**src/rtl/bus_pkg.sv**
```systemverilog
// ============================================================================
// Module   : bus_pkg
// Brief    : Shared types and constants for the write-bus register target.
// Revision : 1.0
// ============================================================================
`default_nettype none

package bus_pkg;

    localparam int BUS_AW = 32;
    localparam int BUS_DW = 32;

    typedef enum logic [1:0] {
        IDLE   = 2'd0,
        WAIT   = 2'd1,
        COMMIT = 2'd2
    } bus_tgt_state_t;

    typedef struct packed {
        logic [BUS_AW-1:0] addr;
        logic [BUS_DW-1:0] data;
    } bus_wr_t;

    localparam logic [7:0] ERR_CNT_MAX = 8'hFF;

endpackage

`default_nettype wire

```
**src/rtl/bus_fifo.sv**
```systemverilog
// ============================================================================
// Module   : bus_fifo
// Brief    : Synchronous FIFO, no read-through bypass; storage is not reset.
// Revision : 1.0
// ============================================================================
`default_nettype none

module bus_fifo #(
    parameter int DEPTH = 4,
    parameter int WIDTH = 64
) (
    input  logic                       clk,
    input  logic                       rst,
    input  logic                       push_i,
    input  logic                       pop_i,
    input  logic [WIDTH-1:0]           din_i,
    output logic [WIDTH-1:0]           dout_o,
    output logic [$clog2(DEPTH):0]     count_o,
    output logic                       full_o,
    output logic                       empty_o
);

    localparam int AW = $clog2(DEPTH);
    localparam int CW = AW + 1;

    logic [WIDTH-1:0] mem_q [DEPTH];
    logic [AW-1:0]    wptr_q;
    logic [AW-1:0]    rptr_q;
    logic [CW-1:0]    count_q;
    logic             do_push;
    logic             do_pop;

    assign full_o  = (count_q == CW'(DEPTH));
    assign empty_o = (count_q == '0);
    assign do_push = push_i && !full_o;
    assign do_pop  = pop_i && !empty_o;
    assign dout_o  = mem_q[rptr_q];
    assign count_o = count_q;

    always_ff @(posedge clk or negedge rst) begin
        if (!rst) begin
            wptr_q  <= '0;
            rptr_q  <= '0;
            count_q <= '0;
        end else begin
            if (do_push) wptr_q <= wptr_q + 1'b1;
            if (do_pop)  rptr_q <= rptr_q + 1'b1;
            count_q <= count_q + CW'(do_push) - CW'(do_pop);
        end
    end

    always_ff @(posedge clk) begin
        if (do_push) mem_q[wptr_q] <= din_i;
    end

endmodule

`default_nettype wire

```
**src/rtl/bus_reg_target.sv**
```systemverilog
// ============================================================================
// Module   : bus_reg_target
// Brief    : Write-bus responder: queues transfers, commits to a register bank
//            after a fixed latency, flags and counts invalid addresses.
// Revision : 1.0
// ============================================================================
`default_nettype none

module bus_reg_target
    import bus_pkg::*;
#(
    parameter int BAW   = 32,
    parameter int BDW   = 32,
    parameter int NREG  = 8,
    parameter int DEPTH = 4,
    parameter int WLAT  = 2
) (
    input  logic                  clk,
    input  logic                  rst,
    input  logic                  wvalid,
    output logic                  wready,
    input  logic [BAW-1:0]        waddr,
    input  logic [BDW-1:0]        wdata,
    output logic [NREG*BDW-1:0]   reg_q,
    output logic [NREG-1:0]       upd,
    output logic                  err,
    output logic [7:0]            err_cnt,
    output logic                  busy
);

    localparam int CW   = $clog2(DEPTH) + 1;
    localparam int LATW = (WLAT > 1) ? $clog2(WLAT) : 1;
    localparam int IDXW = BAW - 2;
    localparam logic [LATW-1:0] LAT_INIT = LATW'(WLAT - 1);

    bus_tgt_state_t     state_q, state_d;
    logic [LATW-1:0]    lat_q, lat_d;
    logic [BAW-1:0]     hold_addr_q, hold_addr_d;
    logic [BDW-1:0]     hold_data_q, hold_data_d;
    logic [BDW-1:0]     bank_q [NREG];
    logic [BDW-1:0]     bank_d [NREG];
    logic [NREG-1:0]    upd_q, upd_d;
    logic               err_q, err_d;
    logic [7:0]         err_cnt_q, err_cnt_d;
    logic               wready_q, wready_d;

    logic               push;
    logic               pop;
    logic [BAW-1:0]     head_addr;
    logic [BDW-1:0]     head_data;
    logic [CW-1:0]      count;
    logic [CW-1:0]      count_next;
    logic               fifo_full;
    logic               fifo_empty;
    logic [IDXW-1:0]    idx;
    logic               addr_ok;

    bus_fifo #(
        .DEPTH (DEPTH),
        .WIDTH (BAW + BDW)
    ) u_fifo (
        .clk     (clk),
        .rst     (rst),
        .push_i  (push),
        .pop_i   (pop),
        .din_i   ({waddr, wdata}),
        .dout_o  ({head_addr, head_data}),
        .count_o (count),
        .full_o  (fifo_full),
        .empty_o (fifo_empty)
    );

    assign push       = wvalid && wready_q && !fifo_full;
    assign count_next = count + CW'(push) - CW'(pop);
    // Registered ready: low for the cycle after the queue reaches DEPTH, so a
    // same-edge pop never makes room for a push.
    assign wready_d   = (count_next != CW'(DEPTH));

    assign idx     = hold_addr_q[BAW-1:2];
    assign addr_ok = (hold_addr_q[1:0] == 2'b00) && (idx < IDXW'(NREG));

    always_comb begin
        state_d     = state_q;
        lat_d       = lat_q;
        hold_addr_d = hold_addr_q;
        hold_data_d = hold_data_q;
        bank_d      = bank_q;
        upd_d       = upd_q;
        err_d       = err_q;
        err_cnt_d   = err_cnt_q;
        pop         = 1'b0;
        case (state_q)
            IDLE: begin
                if (!fifo_empty) begin
                    pop         = 1'b1;
                    hold_addr_d = head_addr;
                    hold_data_d = head_data;
                    lat_d       = LAT_INIT;
                    state_d     = WAIT;
                end
            end
            WAIT: begin
                if (lat_q == '0) begin
                    upd_d = '0;
                    if (addr_ok) begin
                        for (int i = 0; i < NREG; i++) begin
                            if (idx == IDXW'(i)) begin
                                bank_d[i] = hold_data_q;
                                upd_d[i]  = 1'b1;
                            end
                        end
                    end else begin
                        err_d = 1'b1;
                        if (err_cnt_q != ERR_CNT_MAX) err_cnt_d = err_cnt_q + 8'd1;
                    end
                    state_d = COMMIT;
                end else begin
                    lat_d = lat_q - 1'b1;
                end
            end
            COMMIT: begin
                upd_d = '0;
                err_d = 1'b0;
                if (!fifo_empty) begin
                    pop         = 1'b1;
                    hold_addr_d = head_addr;
                    hold_data_d = head_data;
                    lat_d       = LAT_INIT;
                    state_d     = WAIT;
                end else begin
                    state_d = IDLE;
                end
            end
            default: state_d = IDLE;
        endcase
    end

    always_ff @(posedge clk or negedge rst) begin
        if (!rst) begin
            state_q     <= IDLE;
            lat_q       <= '0;
            hold_addr_q <= '0;
            hold_data_q <= '0;
            upd_q       <= '0;
            err_q       <= 1'b0;
            err_cnt_q   <= '0;
            wready_q    <= 1'b0;
            for (int i = 0; i < NREG; i++) bank_q[i] <= '0;
        end else begin
            state_q     <= state_d;
            lat_q       <= lat_d;
            hold_addr_q <= hold_addr_d;
            hold_data_q <= hold_data_d;
            upd_q       <= upd_d;
            err_q       <= err_d;
            err_cnt_q   <= err_cnt_d;
            wready_q    <= wready_d;
            for (int i = 0; i < NREG; i++) bank_q[i] <= bank_d[i];
        end
    end

    for (genvar g = 0; g < NREG; g++) begin : g_reg_out
        assign reg_q[g*BDW +: BDW] = bank_q[g];
    end

    assign wready  = wready_q;
    assign upd     = upd_q;
    assign err     = err_q;
    assign err_cnt = err_cnt_q;
    assign busy    = (count != '0) || (state_q != IDLE);

endmodule

`default_nettype wire

```
**config.mk**
```make
export PLATFORM = asap7
export DESIGN_NAME = bus_reg_target
export DESIGN_NICKNAME = d
export VERILOG_FILES = /design/src/rtl/bus_pkg.sv /design/src/rtl/bus_fifo.sv /design/src/rtl/bus_reg_target.sv
export SDC_FILE = /design/constraint.sdc
export NUM_CORES = 1
export LEC_CHECK = 0
export ABC_AREA = 1
export BUFFER_PORTS_ARGS = -buffer_cell BUFx2_ASAP7_75t_R
export CAP_MARGIN = 25
export CORE_MARGIN = 1
export CORE_UTILIZATION = 38
export CORNER = BC
export DETAILED_ROUTE_END_ITERATION = 12
export PLACE_DENSITY = 0.6
export SYNTH_ARGS = -nofsm -noshare
export SYNTH_HDL_FRONTEND = slang
export SYNTH_SLANG_ARGS = --single-unit
```
**constraint.sdc**
```tcl
# times in ps, capacitances in fF
create_clock -name clk -period 240 [get_ports clk]
set_input_delay 24 -clock clk [delete_from_list [all_inputs] [get_ports clk]]
set_output_delay 24 -clock clk [all_outputs]
set_load 5 [all_outputs]
```
After elaboration in Yosys (flattened, before gate mapping)

Memories as Yosys holds them, arrays and structs flattened. A register that Yosys moved wholly into a read port is not among the register bits.
Index checks and enable logic that the tools add are counted.

$lt $le $gt $ge: 1
Bitwise gates (word level): 3
Mux-type cells: 25
Add/sub/neg operators: 8
Reductions and logical operators: 32
Eq/ne operators: 16

Operator list:

| operator                                                     | count |
|---|---|
| equality test 30 x 3 -> 1 bit (second input constant)        | 4 |
| equality test 30 x 2 -> 1 bit (second input constant)        | 2 |
| AND reduction 4 bit                                          | 9 |
| equality test 30 x 1 -> 1 bit (second input constant)        | 1 |
| zero test 30 bit                                             | 1 |
| less-than comparator 30 x 4 -> 1 bit (second input constant) | 1 |
| 2-to-1 mux 1 bit                                             | 17 |
| 2-to-1 mux 8 bit                                             | 2 |
| one-hot mux 8 bit (2 select lines)                           | 1 |
| adder 8 x 1 -> 8 bit (second input constant)                 | 1 |
| != test 2 bit (second input constant)                        | 4 |
| != test 8 bit (second input constant)                        | 1 |
| AND reduction 2 bit                                          | 4 |
| adder 3 x 1 -> 3 bit                                         | 2 |
| one-hot mux 2 bit (3 select lines)                           | 1 |
| nonzero test 2 bit                                           | 3 |
| subtractor 3 x 1 -> 3 bit                                    | 2 |
| logical AND 1 bit                                            | 5 |
| adder 2 x 1 -> 2 bit (second input constant)                 | 2 |
| zero test 2 bit                                              | 2 |
| 2-to-1 mux 2 bit                                             | 2 |
| one-hot mux 1 bit (2 select lines)                           | 2 |
| equality test 3 bit (second input constant)                  | 1 |
| zero test 1 bit                                              | 3 |
| other kinds (10)                                             | 12 |

Word-level logic and storage cells: 103
Bits of input ports: 67
RAM bits: 256
Memories kept: 1
Register bits: 284

Memories:

| name         | words | bits a word | rd ports | clocked after memory_dff | write ports | line           | text |
|---|---|---|---|---|---|---|---|
| u_fifo.mem_q | 4     | 64          | 1        | 1                        | 1           | bus_fifo.sv:26 | `logic [WIDTH-1:0] mem_q [DEPTH];` |

Logic depth before layout (Yosys ltp)

Gate-level depths: netlist of the first run.

Word-level depth: 6
Gate-level depth with buffers: 11

Hierarchy

Synthesis of the first run repeated with hierarchy kept, for this count alone.

Cells, all modules: 2860
Area total of the unflattened synthesis: 416.507 um^2

Modules (own cells, without submodules):

| module         | cells each | area an instance (um^2) | sequential area each (um^2) | times used |
|---|---|---|---|---|
| bus_reg_target | 1632       | 246.941                 | 129.266                     | 1 |
| bus_fifo       | 1228       | 169.565                 | 77.303                      | 1 |

Worst setup path before layout of the first run

Ideal clock, no wire load.

Path type: reg-to-reg
Start: register u_fifo.count_q[1] (netlist: u_fifo.count_o[1])
End: register wready_q (netlist: wready)
Period minus slack after synthesis: 239.8 ps
Setup time: 5.7 ps
Path slack: 0.2 ps
Data required time: 234.3 ps
Stages on the path, launching flop included: 12
Arrival time: 234.1 ps
Cells stage by stage: DFFASRHQNx1 > AND2x2 > NAND2x1 > NAND2x1 > INVx1 > BUFx2 > BUFx2 > NAND2x1 > FAx1 > XOR2x2 > INVx1 > OR3x1

Longest elaborated chain between the ends: 6
Elaborated cells on any way between the ends: 9
Those cells by class: 2 x add/sub; 2 x eq/ne; 2 x mux; 3 x reduce/logical

RTL lines:

| item                        | line                  | text |
|---|---|---|
| from (decl)                 | bus_fifo.sv:29        | `logic [CW-1:0] count_q;` |
| from (signal assigned)      | bus_fifo.sv:48        | `count_q <= count_q + CW'(do_push) - CW'(do_pop);` |
| equality test 3 bit         | bus_fifo.sv:33        | `assign full_o = (count_q == CW'(DEPTH));` |
| zero test 1 bit             | bus_reg_target.sv:73  | `assign push = wvalid && wready_q && !fifo_full;` |
| logical AND 1 bit           | bus_reg_target.sv:73  |  |
| adder 3 x 1 -> 3 bit        | bus_reg_target.sv:74  | `assign count_next = count + CW'(push) - CW'(pop);` |
| subtractor 3 x 1 -> 3 bit * | bus_reg_target.sv:74  |  |
| != test 3 bit *             | bus_reg_target.sv:77  | `assign wready_d = (count_next != CW'(DEPTH));` |
| named net wready_d          | bus_reg_target.sv:45  | `logic wready_q, wready_d;` |
| to (signal assigned)        | bus_reg_target.sv:157 | `wready_q <= wready_d;` |
| to (decl)                   | bus_reg_target.sv:45  |  |

The timed path passes the listed nets; every way through them passes the cells marked *.
A chain may end at the register's enable or synchronous reset.

Final worst setup path of the first run

Start: register hold_addr_q[29]
End: register bank_q, in the netlist reg_q[33]

Longest elaborated chain between the ends: 3
Elaborated cells on any way between the ends: 4
Those cells by class: 1 x order compare; 1 x eq/ne; 2 x reduce/logical

RTL lines:

| item                                   | line                  | text |
|---|---|---|
| from (decl)                            | bus_reg_target.sv:38  | `logic [BAW-1:0] hold_addr_q, hold_addr_d;` |
| from (signal assigned)                 | bus_reg_target.sv:152 | `hold_addr_q <= hold_addr_d;` |
| less-than comparator 30 x 4 -> 1 bit   | bus_reg_target.sv:80  | `assign addr_ok = (hold_addr_q[1:0] == 2'b00) && (idx < IDXW'(NREG));` |
| logical AND 1 bit                      | bus_reg_target.sv:80  |  |
| AND reduction 4 bit (no source line) * | --                    |  |
| to (decl)                              | bus_reg_target.sv:40  | `logic [BDW-1:0] bank_q [NREG];` |

Mark *: on every way between the ends. The rest lies on a longest branch, timed or not.

==> reports/metrics.yaml, run 1 <==
sta:
  setup_viol: 0
  max-slew-margin-rel_pct: 51.05
  worst_pin_slew_ps: 156.7
  hold_slack_ps: 8.166
  skew_ps: 7.778
  finalCriticalPeriod_ps: 239.4
  rsz0062_at_grt: "yes"
  tns_ps: 0
  drv_slew: 0
  fmax_mhz: 4176
  post-route-period-util_pct: 99.77
  hold_violations: 0
finish:
  num_antenna_cells: 0
  utilization_pct: 47.43
  layout.nets: 4149
  finish.instance_area_um2: 525.6
  drive_gt1_share_pct: 31.68
  syn_to_final_growth_pct: 23.62
setup_path:
  slowest_delay_ps: 49
  crit_required_ps: 295
  end_kind: "flip-flop"
  crit_type: "reg2reg"
  crit_top_cell: "NAND2x2"
  critPathArrivalTime_ps: 294
  crit_slowest_cell: "DFFASRHQNx1"
  rr_startpoint: "hold_addr_q[29]"
  critPathLaunchType: "flip-flop"
  path_delay_family: "simple AND/OR/NAND/NOR gates"
  worst-path-max-fanout: 14
  critPathLaunch: "hold_addr_q[29]"
  crit_chain: "NAND2x2 -> NOR2x1 -> NAND2x2 -> NOR2x2 -> NAND2x2 -> NOR2x2 -> NAND2x2 -> BUFx6f -> OAI21x1 -> NAND2x1"
  crit_buf_inv: 1
die:
  die_area_um2: 1257
  rows: 123
  initial_core_util_pct: 38.36
  core_um2: 1108
  die_y_um: 35.45
  pin_count: 342
  die_x_um: 35.45
cts:
  clock_latency_ps: 74
  tritoncts: "done"
  clockBufferDepth: 3
  cts-buffers-inserted: 34
  clk_pin_slew_ps: 14
  cts.sinks: 604
  clockRootBuffer: "BUFx8"
  h-tree-depth: 2
routing:
  wirelength_m2_um: 4343
  wl_per_cell_um: 2.339
  vias_per_cell: 6.801
  m4_length_um: 901
  dr.first_iter.drc_count: 517
  drt_wl_total_um: 10330
  first_pass_iters: 4
  route.vias.total: 30030
  drtAntennaViolNets: 0
  drc: 0
  route.m3.wl_um: 4850
logic_synthesis:
  synth_area_leader_cell: "DFFASRHQNx1"
  ys_seq_area_share_pct: 48.58
  synth_area_per_cell_um2: 0.1393
  synthesis.area_um2: 425.2
  yosys-top-cells-count: "INVx1, OAI21x1, DFFASRHQNx1"
  synth_top_area_share_pct: 31.03
  synthArstFlopShare_pct: 57.62
  synthDistinctLibCells: 35
  synth.area.top_cells: "DFFASRHQNx1, DFFHQNx1, OAI21x1, NAND2x1, OA21x2"
  netlist_instances: 3053
  synth_top_flop_cell: "DFFASRHQNx1"
  ys_warn_count: 1
  ys_ff_latch: 604
  yosysMostFrequentCell: "INVx1"
power_and_ir_drop:
  p_per_area_nw_per_um2: 28620
  leakage_nw: 301.1
  finalPower_w: 0.01504
  irDropWorstVdd_uv: 14850
run_status:
  status: "completed"
placement:
  io_buffers: 341
  dpl.hpwl_um: 7467
  gp_congestion: 0.5528
  post_dp_cell_area_um2: 480.8
job:
  max_cap_violations: 0
worst_hold_path:
  hold_path_class: "in2reg"
  min_from: "wdata[17]"
grt:
  grt_max_degree: 132
  grt_pass1_wl_um: 15330
  first_global_vias: 26180
  grt.total_usage_pct: 9.603
  overflow: 0
## kinds of logic (layout without fill, tap and decap cells)
family	Yosys count	in the layout	share of synthesized area, %
other cells	1	348	0.01029
buf+inv	774	1481	9.800
flops	604	604	48.58
fa+ha+maj	1	1	0.04801
simple gates	667	667	15.81
xor+xnor	15	15	0.5692
compound gates	991	991	25.18
## cell type report
cell class | instances | area (µm²)
clock buffers | 49 | 12.67
clock inverters | 13 | 1.648
fillers | 5870 | 582.7
inverters | 542 | 23.81
multi-input cells | 1674 | 178.6
flip-flops and latches | 604 | 206.6
well taps | 308 | 8.981
tie cells | 348 | 15.22
repair buffers | 877 | 78.06
## cell usage in the layout, fill, tap and decap left out, types with 7 or more instances in the layout
cell type | synthesis | layout
BUFx4f | 2 | 7
NAND2x2 | 13 | 19
BUFx24 | 0 | 9
AO221x1 | 34 | 34
INVx1 | 538 | 536
XOR2x2 | 14 | 14
NOR2x1 | 192 | 186
AND2x2 | 58 | 58
BUFx8 | 0 | 9
BUFx12f | 0 | 15
DFFHQNx1 | 256 | 256
NAND2x1 | 280 | 274
NAND3x1 | 102 | 95
DFFASRHQNx1 | 348 | 348
OAI21x1 | 458 | 458
BUFx3 | 55 | 119
INVx4 | 0 | 8
NOR2x2 | 4 | 10
BUFx2 | 173 | 657
AO21x1 | 211 | 211
NAND3x2 | 1 | 8
OA21x2 | 238 | 238
TIEHIx1 | 1 | 348
BUFx16f | 0 | 34
AOI21x1 | 39 | 39
BUFx6f | 1 | 74
## state kept, by name (all words and copies together), names as in the netlist
register,count
wready,1
hold_data_q,32
reg_q,256
u_fifo.mem_q,256
err,1
u_fifo.wptr_q,2
upd,8
lat_q,1
u_fifo.rptr_q,2
u_fifo.count_o,3
err_cnt,8
state_q,2
hold_addr_q,32
## repair_timing
action / CTS / global route
hold buffers: 309 / 3
pin swaps: 2 / 63
gates cloned: 0 / 8
hold endpoints to repair: 357 / 3
setup buffers: 5 / 27
endpoints found under the setup margin: 23 / 264
## worst paths after layout
path / to / slack (ps) / depth (start not counted)
min: u_fifo.mem_q[3][17] / 8 / 5
min reg2reg: err / 39 / 1
min in group asynchronous: reg_q[216] / 10 / 5
max in group asynchronous: hold_data_q[21] / 174 / 5
max: reg_q[33] / 0.6 / 10
max reg2reg: reg_q[33] / 0.6 / 10
## through the flow
stage,setup WS [ps],std cells
finish,0.5589,4415
global route,-7.438,4415
CTS,0.09182,4377
detailed placement,4.570,4001
global placement,5.993,4001
floorplan,0.2016,3400
## where the power goes
part / leakage (nW) / internal, W / switching, W / total [W]
Sequential: 74.3 / 0.00485 / 0.000871 / 0.00572
Clock: 13.4 / 0.00150 / 0.00143 / 0.00293
Combinational: 213 / 0.00321 / 0.00319 / 0.00639
Total: 301 / 0.00956 / 0.00549 / 0.0150
## tightest hold or removal path: cells and delay by family
kind | cells | cell delay [ps]
AO/OA/AOI/OAI | 1 | 16
buffers and inverters | 4 | 50
## routing by layer
layer  global-route usage [%]  vias up  part of all wire [%]
M7                          0        -                     0
M6                          0        0                 0.029
M5                      1.501        2                   2.2
M4                      2.120      206                   8.7
M3                      18.50     1486                    47
M2                      24.97    17040                    42
M1                          -    11300                     -
Note: power is estimated with default switching activity, not from simulation.
==> inputs of run 2 (changes only) <==
--- a/config.mk
+++ b/config.mk
@@ -8,11 +8,13 @@
 export ABC_AREA = 1
 export BUFFER_PORTS_ARGS = -buffer_cell BUFx2_ASAP7_75t_R
 export CAP_MARGIN = 25
-export CORE_MARGIN = 1
 export CORE_UTILIZATION = 38
 export CORNER = BC
 export DETAILED_ROUTE_END_ITERATION = 12
-export PLACE_DENSITY = 0.6
+export PLACE_DENSITY = 0.61
+export SLEW_MARGIN = 20
 export SYNTH_ARGS = -nofsm -noshare
 export SYNTH_HDL_FRONTEND = slang
+export SYNTH_HIERARCHICAL = 1
+export SYNTH_MINIMUM_KEEP_SIZE = 0
 export SYNTH_SLANG_ARGS = --single-unit
==> reports/metrics.yaml, run 2 <==
cts:
  h-tree-depth: 2
  clock_latency_ps: 73
  clockRootBuffer: "BUFx8"
  clockBufferDepth: 3
  cts-buffers-inserted: 34
  clk_pin_slew_ps: 15
  cts.sinks: 604
  tritoncts: "done"
routing:
  drc: 0
  wl_per_cell_um: 2.401
  drtAntennaViolNets: 0
  first_pass_iters: 4
  vias_per_cell: 6.892
  drt_wl_total_um: 10030
  route.vias.total: 28790
  dr.first_iter.drc_count: 434
power_and_ir_drop:
  leakage_nw: 284.0
  sw_frac_of_total_pct: 37.78
  irDropWorstVdd_uv: 13460
  clkPwrFrac_pct: 19.8
  p_int_w: 0.009509
  p_switching_w: 0.005775
  power_frac_comb_pct: 40.1
  sequentialPowerShare_pct: 40.0
  p_per_area_nw_per_um2: 29920
setup_path:
  crit_buf_inv: 6
  worst-path-max-fanout: 7
  crit_chain: "NAND2x1 -> NOR2x1 -> INVx1 -> AND3x1 -> OAI21x1 -> BUFx6f -> BUFx6f -> NOR2x2 -> BUFx6f -> BUFx12f -> BUFx6f -> NAND2x2 -> OAI21x1"
  crit_top_cell: "BUFx6f"
  crit_slowest_cell: "DFFASRHQNx1"
  crit_type: "reg2reg"
  path_delay_family: "buffers and inverters"
  critPathLaunchType: "flip-flop"
  crit_required_ps: 301
  end_kind: "flip-flop"
  critPathArrivalTime_ps: 301
  slowest_delay_ps: 45
logic_synthesis:
  synth_top_flop_cell: "DFFASRHQNx1"
  yosys-top-cells-count: "OAI21x1, NAND2x1, DFFASRHQNx1"
  synth_area_leader_cell: "DFFASRHQNx1"
  yosysMostFrequentCell: "OAI21x1"
  synth_area_per_cell_um2: 0.1456
  synthesis.area_um2: 416.5
  synth.area.top_cells: "DFFASRHQNx1, OAI21x1, DFFHQNx1, NAND2x1, AO21x1"
  ys_warn_count: 33
  ys_seq_area_share_pct: 49.60
  netlist_instances: 2860
  synth_top_area_share_pct: 31.67
  synthArstFlopShare_pct: 57.62
  ys_ff_latch: 604
  synthDistinctLibCells: 29
sta:
  post-route-period-util_pct: 100.3
  skew_ps: 7.298
  hold_slack_ps: 4.873
  rsz0062_at_grt: "yes"
  setup_viol: 2
  hold_violations: 0
  fmax_mhz: 4153
  worst_slack_ps: -0.8016
  worst_pin_slew_ps: 157.1
  drv_slew: 0
  max-slew-margin-rel_pct: 50.92
  finalCriticalPeriod_ps: 240.8
grt:
  overflow: 0
  first_global_vias: 24910
  grt_max_degree: 132
  grt.total_usage_pct: 9.475
  grt_pass1_wl_um: 14710
placement:
  post_dp_cell_area_um2: 468.2
  dpl.hpwl_um: 7227
  pre_cts_ws_ps: 0.4863
  gp_congestion: 0.5573
  io_buffers: 341
die:
  die_area_um2: 1232
  pin_count: 342
  initial_core_util_pct: 38.26
  die_y_um: 35.11
  core_um2: 1089
  die_x_um: 35.11
  rows: 122
finish:
  finish.instance_area_um2: 510.9
  num_antenna_cells: 0
  layout.nets: 3913
  syn_to_final_growth_pct: 22.66
  drive_gt1_share_pct: 24.83
  final_cell_mix: "OAI21x1, BUFx2, NAND2x1"
  final_common_cell: "OAI21x1"
  fillCellCount: 5591
worst_hold_path:
  hold_path_class: "in2reg"
job:
  max_cap_violations: 0
run_status:
  status: "finished with violations"
  failed_checks: "negative setup slack"
==> run 2: worst paths after layout <==
check / startpoint / to / slack (ps) / cells past startpoint
setup / recovery: u_fifo/count_o[1] / u_fifo/mem_q[1][14] / -0.8 / 13
hold / removal: wdata[27] / u_fifo/mem_q[0][27] / 5 / 6
setup reg to reg: u_fifo/count_o[1] / u_fifo/mem_q[1][14] / -0.8 / 13
hold reg to reg: u_fifo/mem_q[1][57] / u_fifo/mem_q[1][57] / 34 / 1
max in group asynchronous: rst / hold_data_q[25] / 126 / 6
min in group asynchronous: rst / reg_q[175] / 13 / 5
==> run 2: final cells by class <==
class	instances	area [µm²]	share of cell area, %
multi-input combinational	1694	177.7	34.78
clock buffer	53	13.92	2.726
sequential	604	206.6	40.43
clock inverter	9	0.9185	0.1798
tie	348	15.22	2.980
tap	306	8.923	1.747
inverter	337	14.90	2.917
timing repair buffer	826	72.75	14.24
==> run 2: worst reg2reg max path, stage by stage, from the launching register on <==
cell,delay [ps]
DFFASRHQNx1,45
NAND2x1,17
NOR2x1,9
INVx1,6
AND3x1,22
OAI21x1,14
BUFx6f,18
BUFx6f,17
NOR2x2,10
BUFx6f,18
BUFx12f,27
BUFx6f,15
NAND2x2,6
OAI21x1,5
==> run 2: routing by layer <==
layer	wire, µm	part of all wire (%)	track usage, %	vias up
M7	0	0	0	-
M6	0	0	0	0
M5	255	2.5	1.619	0
M4	950	9.5	2.130	229
M3	4704	47	18.20	1486
M2	4118	41	24.56	16260
M1	-	-	-	10810
==> run 2: metrics by stage <==
step	cells	setup TNS [ps]	utilization, %	total power [W]
finish	4177	-1.334	46.93	0.01528
global route	4177	-170.5	46.93	0.01583
CTS	4123	0	46.05	0.01501
detailed placement	3815	0	43.01	0.01189
global placement	3815	-0.2486	43.01	0.01185
floorplan	3206	-35.48	-	0.01090
==> run 2: cells by family (layout without fill, tap and decap cells) <==
family | after synthesis | after routing | share of synthesized area (%)
other | 2 | 348 | 0.02100
AOI/OAI and AO/OA | 1085 | 1085 | 28.04
buffers and inverters | 560 | 1225 | 8.226
xor gates and xnor gates | 13 | 13 | 0.5006
adders and majority gates | 1 | 1 | 0.04901
and+or+nand+nor | 595 | 595 | 13.57
DFF | 604 | 604 | 49.60
==> run 2: what timing repair did <==
| action | 4_1_cts | 5_1_grt |
|---|---|---|
| endpoints found under the hold margin | 515 | 0 |
| setup endpoints to repair | 89 | 336 |
| pin swaps | 2 | 11 |
| resized for setup | 3 | 70 |
| hold buffers | 243 | 0 |
| gates cloned | 0 | 9 |
| setup buffers | 3 | 48 |
==> run 2: power by group through the flow <==
stage | Combinational (W) | Clock, W | Sequential [W]
floorplan | 0.00504 | 0 | 0.00587
global placement | 0.00563 | 0 | 0.00622
detailed placement | 0.00567 | 0 | 0.00622
CTS | 0.00581 | 0.00307 | 0.00613
global route | 0.00646 | 0.00318 | 0.00619
finish | 0.00613 | 0.00303 | 0.00612
==> inputs of run 3 (changes only) <==
--- a/config.mk
+++ b/config.mk
@@ -11,6 +11,7 @@
 export CORE_UTILIZATION = 38
 export CORNER = BC
 export DETAILED_ROUTE_END_ITERATION = 12
+export HOLD_SLACK_MARGIN = 5.0
 export PLACE_DENSITY = 0.61
 export SLEW_MARGIN = 20
 export SYNTH_ARGS = -nofsm -noshare
==> reports/metrics.yaml, run 3 (synthesized netlist as in run 2, its figures left out) <==
placement:
  gp_congestion: 0.5573
  io_buffers: 341
  dpl.hpwl_um: 7227
  post_dp_cell_area_um2: 468.2
setup_path:
  critPathArrivalTime_ps: 309
  crit_slowest_cell: "DFFASRHQNx1"
  path_delay_family: "simple AND/OR/NAND/NOR gates"
  crit_buf_inv: 4
  critPathLaunchType: "flip-flop"
  end_kind: "flip-flop"
  crit_chain: "NAND2x1 -> NOR2x1 -> INVx1 -> AND3x1 -> OAI21x1 -> BUFx6f -> NOR2x2 -> BUFx24 -> NAND2x1 -> BUFx3 -> OAI21x1"
  r2r_cells: 11
  crit_type: "reg2reg"
  crit_required_ps: 298
  slowest_delay_ps: 45
  crit_cells: 11
  worst-path-max-fanout: 42
sta:
  finalCriticalPeriod_ps: 251.0
  rsz0062_at_grt: "yes"
  drv_slew: 0
  worst_pin_slew_ps: 152.2
  fmax_mhz: 3983
  post-route-period-util_pct: 104.6
  setup_viol: 20
  max-slew-margin-rel_pct: 52.45
  worst_slack_ps: -11.04
  skew_ps: 7.155
  hold_violations: 0
grt:
  overflow: 0
  first_global_vias: 25210
  grt.total_usage_pct: 9.505
  grt_max_degree: 132
  grt_pass1_wl_um: 14780
routing:
  vias_per_cell: 6.842
  drtAntennaViolNets: 0
  drc: 0
  drt_wl_total_um: 10010
  route.vias.total: 28830
  wl_per_cell_um: 2.376
  dr.first_iter.drc_count: 424
  first_pass_iters: 4
finish:
  final_common_cell: "OAI21x1"
  drive_gt1_share_pct: 25.60
  finish.instance_area_um2: 513.3
  final_cell_mix: "OAI21x1, BUFx2, NAND2x1"
  syn_to_final_growth_pct: 23.24
  num_antenna_cells: 0
  layout.nets: 3949
  utilization_pct: 47.15
die:
  die_x_um: 35.11
  die_area_um2: 1232
  pin_count: 342
  rows: 122
  initial_core_util_pct: 38.26
  core_um2: 1089
  die_y_um: 35.11
cts:
  tritoncts: "done"
  clk_pin_slew_ps: 14
  cts.sinks: 604
  clockBufferDepth: 3
  cts-buffers-inserted: 34
  clockRootBuffer: "BUFx8"
  h-tree-depth: 2
  clock_latency_ps: 73
run_status:
  status: "finished with violations"
  failed_checks: "negative setup slack"
job:
  max_cap_violations: 0
power_and_ir_drop:
  leakage_nw: 285.9
  p_per_area_nw_per_um2: 29740
  irDropWorstVdd_uv: 13340
worst_hold_path:
  hold_path_class: "in2async"
-- run 3: changes by cell type in the layout (fill, tap and decap cells not counted), moves of 2 or more --
cell	delta
BUFx4f	+2
NAND2x2	+4
BUFx12f	-2
NAND2x1	-4
BUFx2	+34
-- run 3: cell type report --
type | instances | area [µm²]
flip-flops and latches | 604 | 206.6
fillers | 5587 | 575.3
tie cells | 348 | 15.22
inverters | 337 | 14.90
clock inverters | 9 | 0.9185
multi-input cells | 1694 | 177.8
well taps | 306 | 8.923
clock buffers | 53 | 13.92
repair buffers | 862 | 75.01
-- run 3: report_power, final --
| group | internal (W) | total [W] | switching (W) |
|---|---|---|---|
| sequential | 0.00503 | 0.00612 | 0.00109 |
| combinational | 0.00283 | 0.00611 | 0.00329 |
| clock | 0.00164 | 0.00303 | 0.00139 |
| total | 0.00950 | 0.0153 | 0.00577 |
-- run 3: worst paths after layout --
path	startpoint	slack, ps	to
setup reg to reg	u_fifo/count_o[1]	-11	u_fifo/mem_q[0][51]
hold / removal	rst	15	upd[7]
hold reg to reg	u_fifo/mem_q[3][30]	34	u_fifo/mem_q[3][30]
min in group clk	waddr[6]	16	u_fifo/mem_q[0][38]
setup / recovery	u_fifo/count_o[1]	-11	u_fifo/mem_q[0][51]
max in group asynchronous	rst	109	reg_q[106]
-- run 3: through the flow --
step | worst slack, ps | total power, W | std cells | TNS [ps] | hold slack [ps]
after floorplan | -19.73 | 0.01090 | 3206 | -35.48 | 7.097
after global placement | -0.1505 | 0.01185 | 3815 | -0.2486 | 29.07
after detailed placement | 0.4863 | 0.01189 | 3815 | 0 | 29.30
after CTS | 0.1215 | 0.01502 | 4162 | 0 | 8.764
after global routing | -13.42 | 0.01581 | 4213 | -360.7 | 8.581
final | -11.04 | 0.01526 | 4213 | -68.09 | 14.60
-- run 3: layer usage --
metal  GRT usage (%)  wire length, µm  up-vias
M7                 0                0        -
M6                 0                0        0
M5             1.632              258        0
M4             2.239              951      234
M3             18.32             4702     1469
M2             24.46             4097    16250
M1                 -                -    10880
-- run 3: repair_timing --
item | in CTS | in global routing
resized for setup | 3 | 81
endpoints found under the hold margin | 575 | 0
cloned | 0 | 7
hold buffers | 282 | 0
setup endpoints to repair | 89 | 339
setup buffers | 3 | 45
pin swaps | 2 | 30
-- run 3: worst reg2reg max path: stages, from the launching register on --
cell and delay [ps]:
DFFASRHQNx1 45, NAND2x1 17, NOR2x1 9, INVx1 7
AND3x1 22, OAI21x1 14, BUFx6f 18, NOR2x2 15
BUFx24 22, NAND2x1 47, BUFx3 17, OAI21x1 5
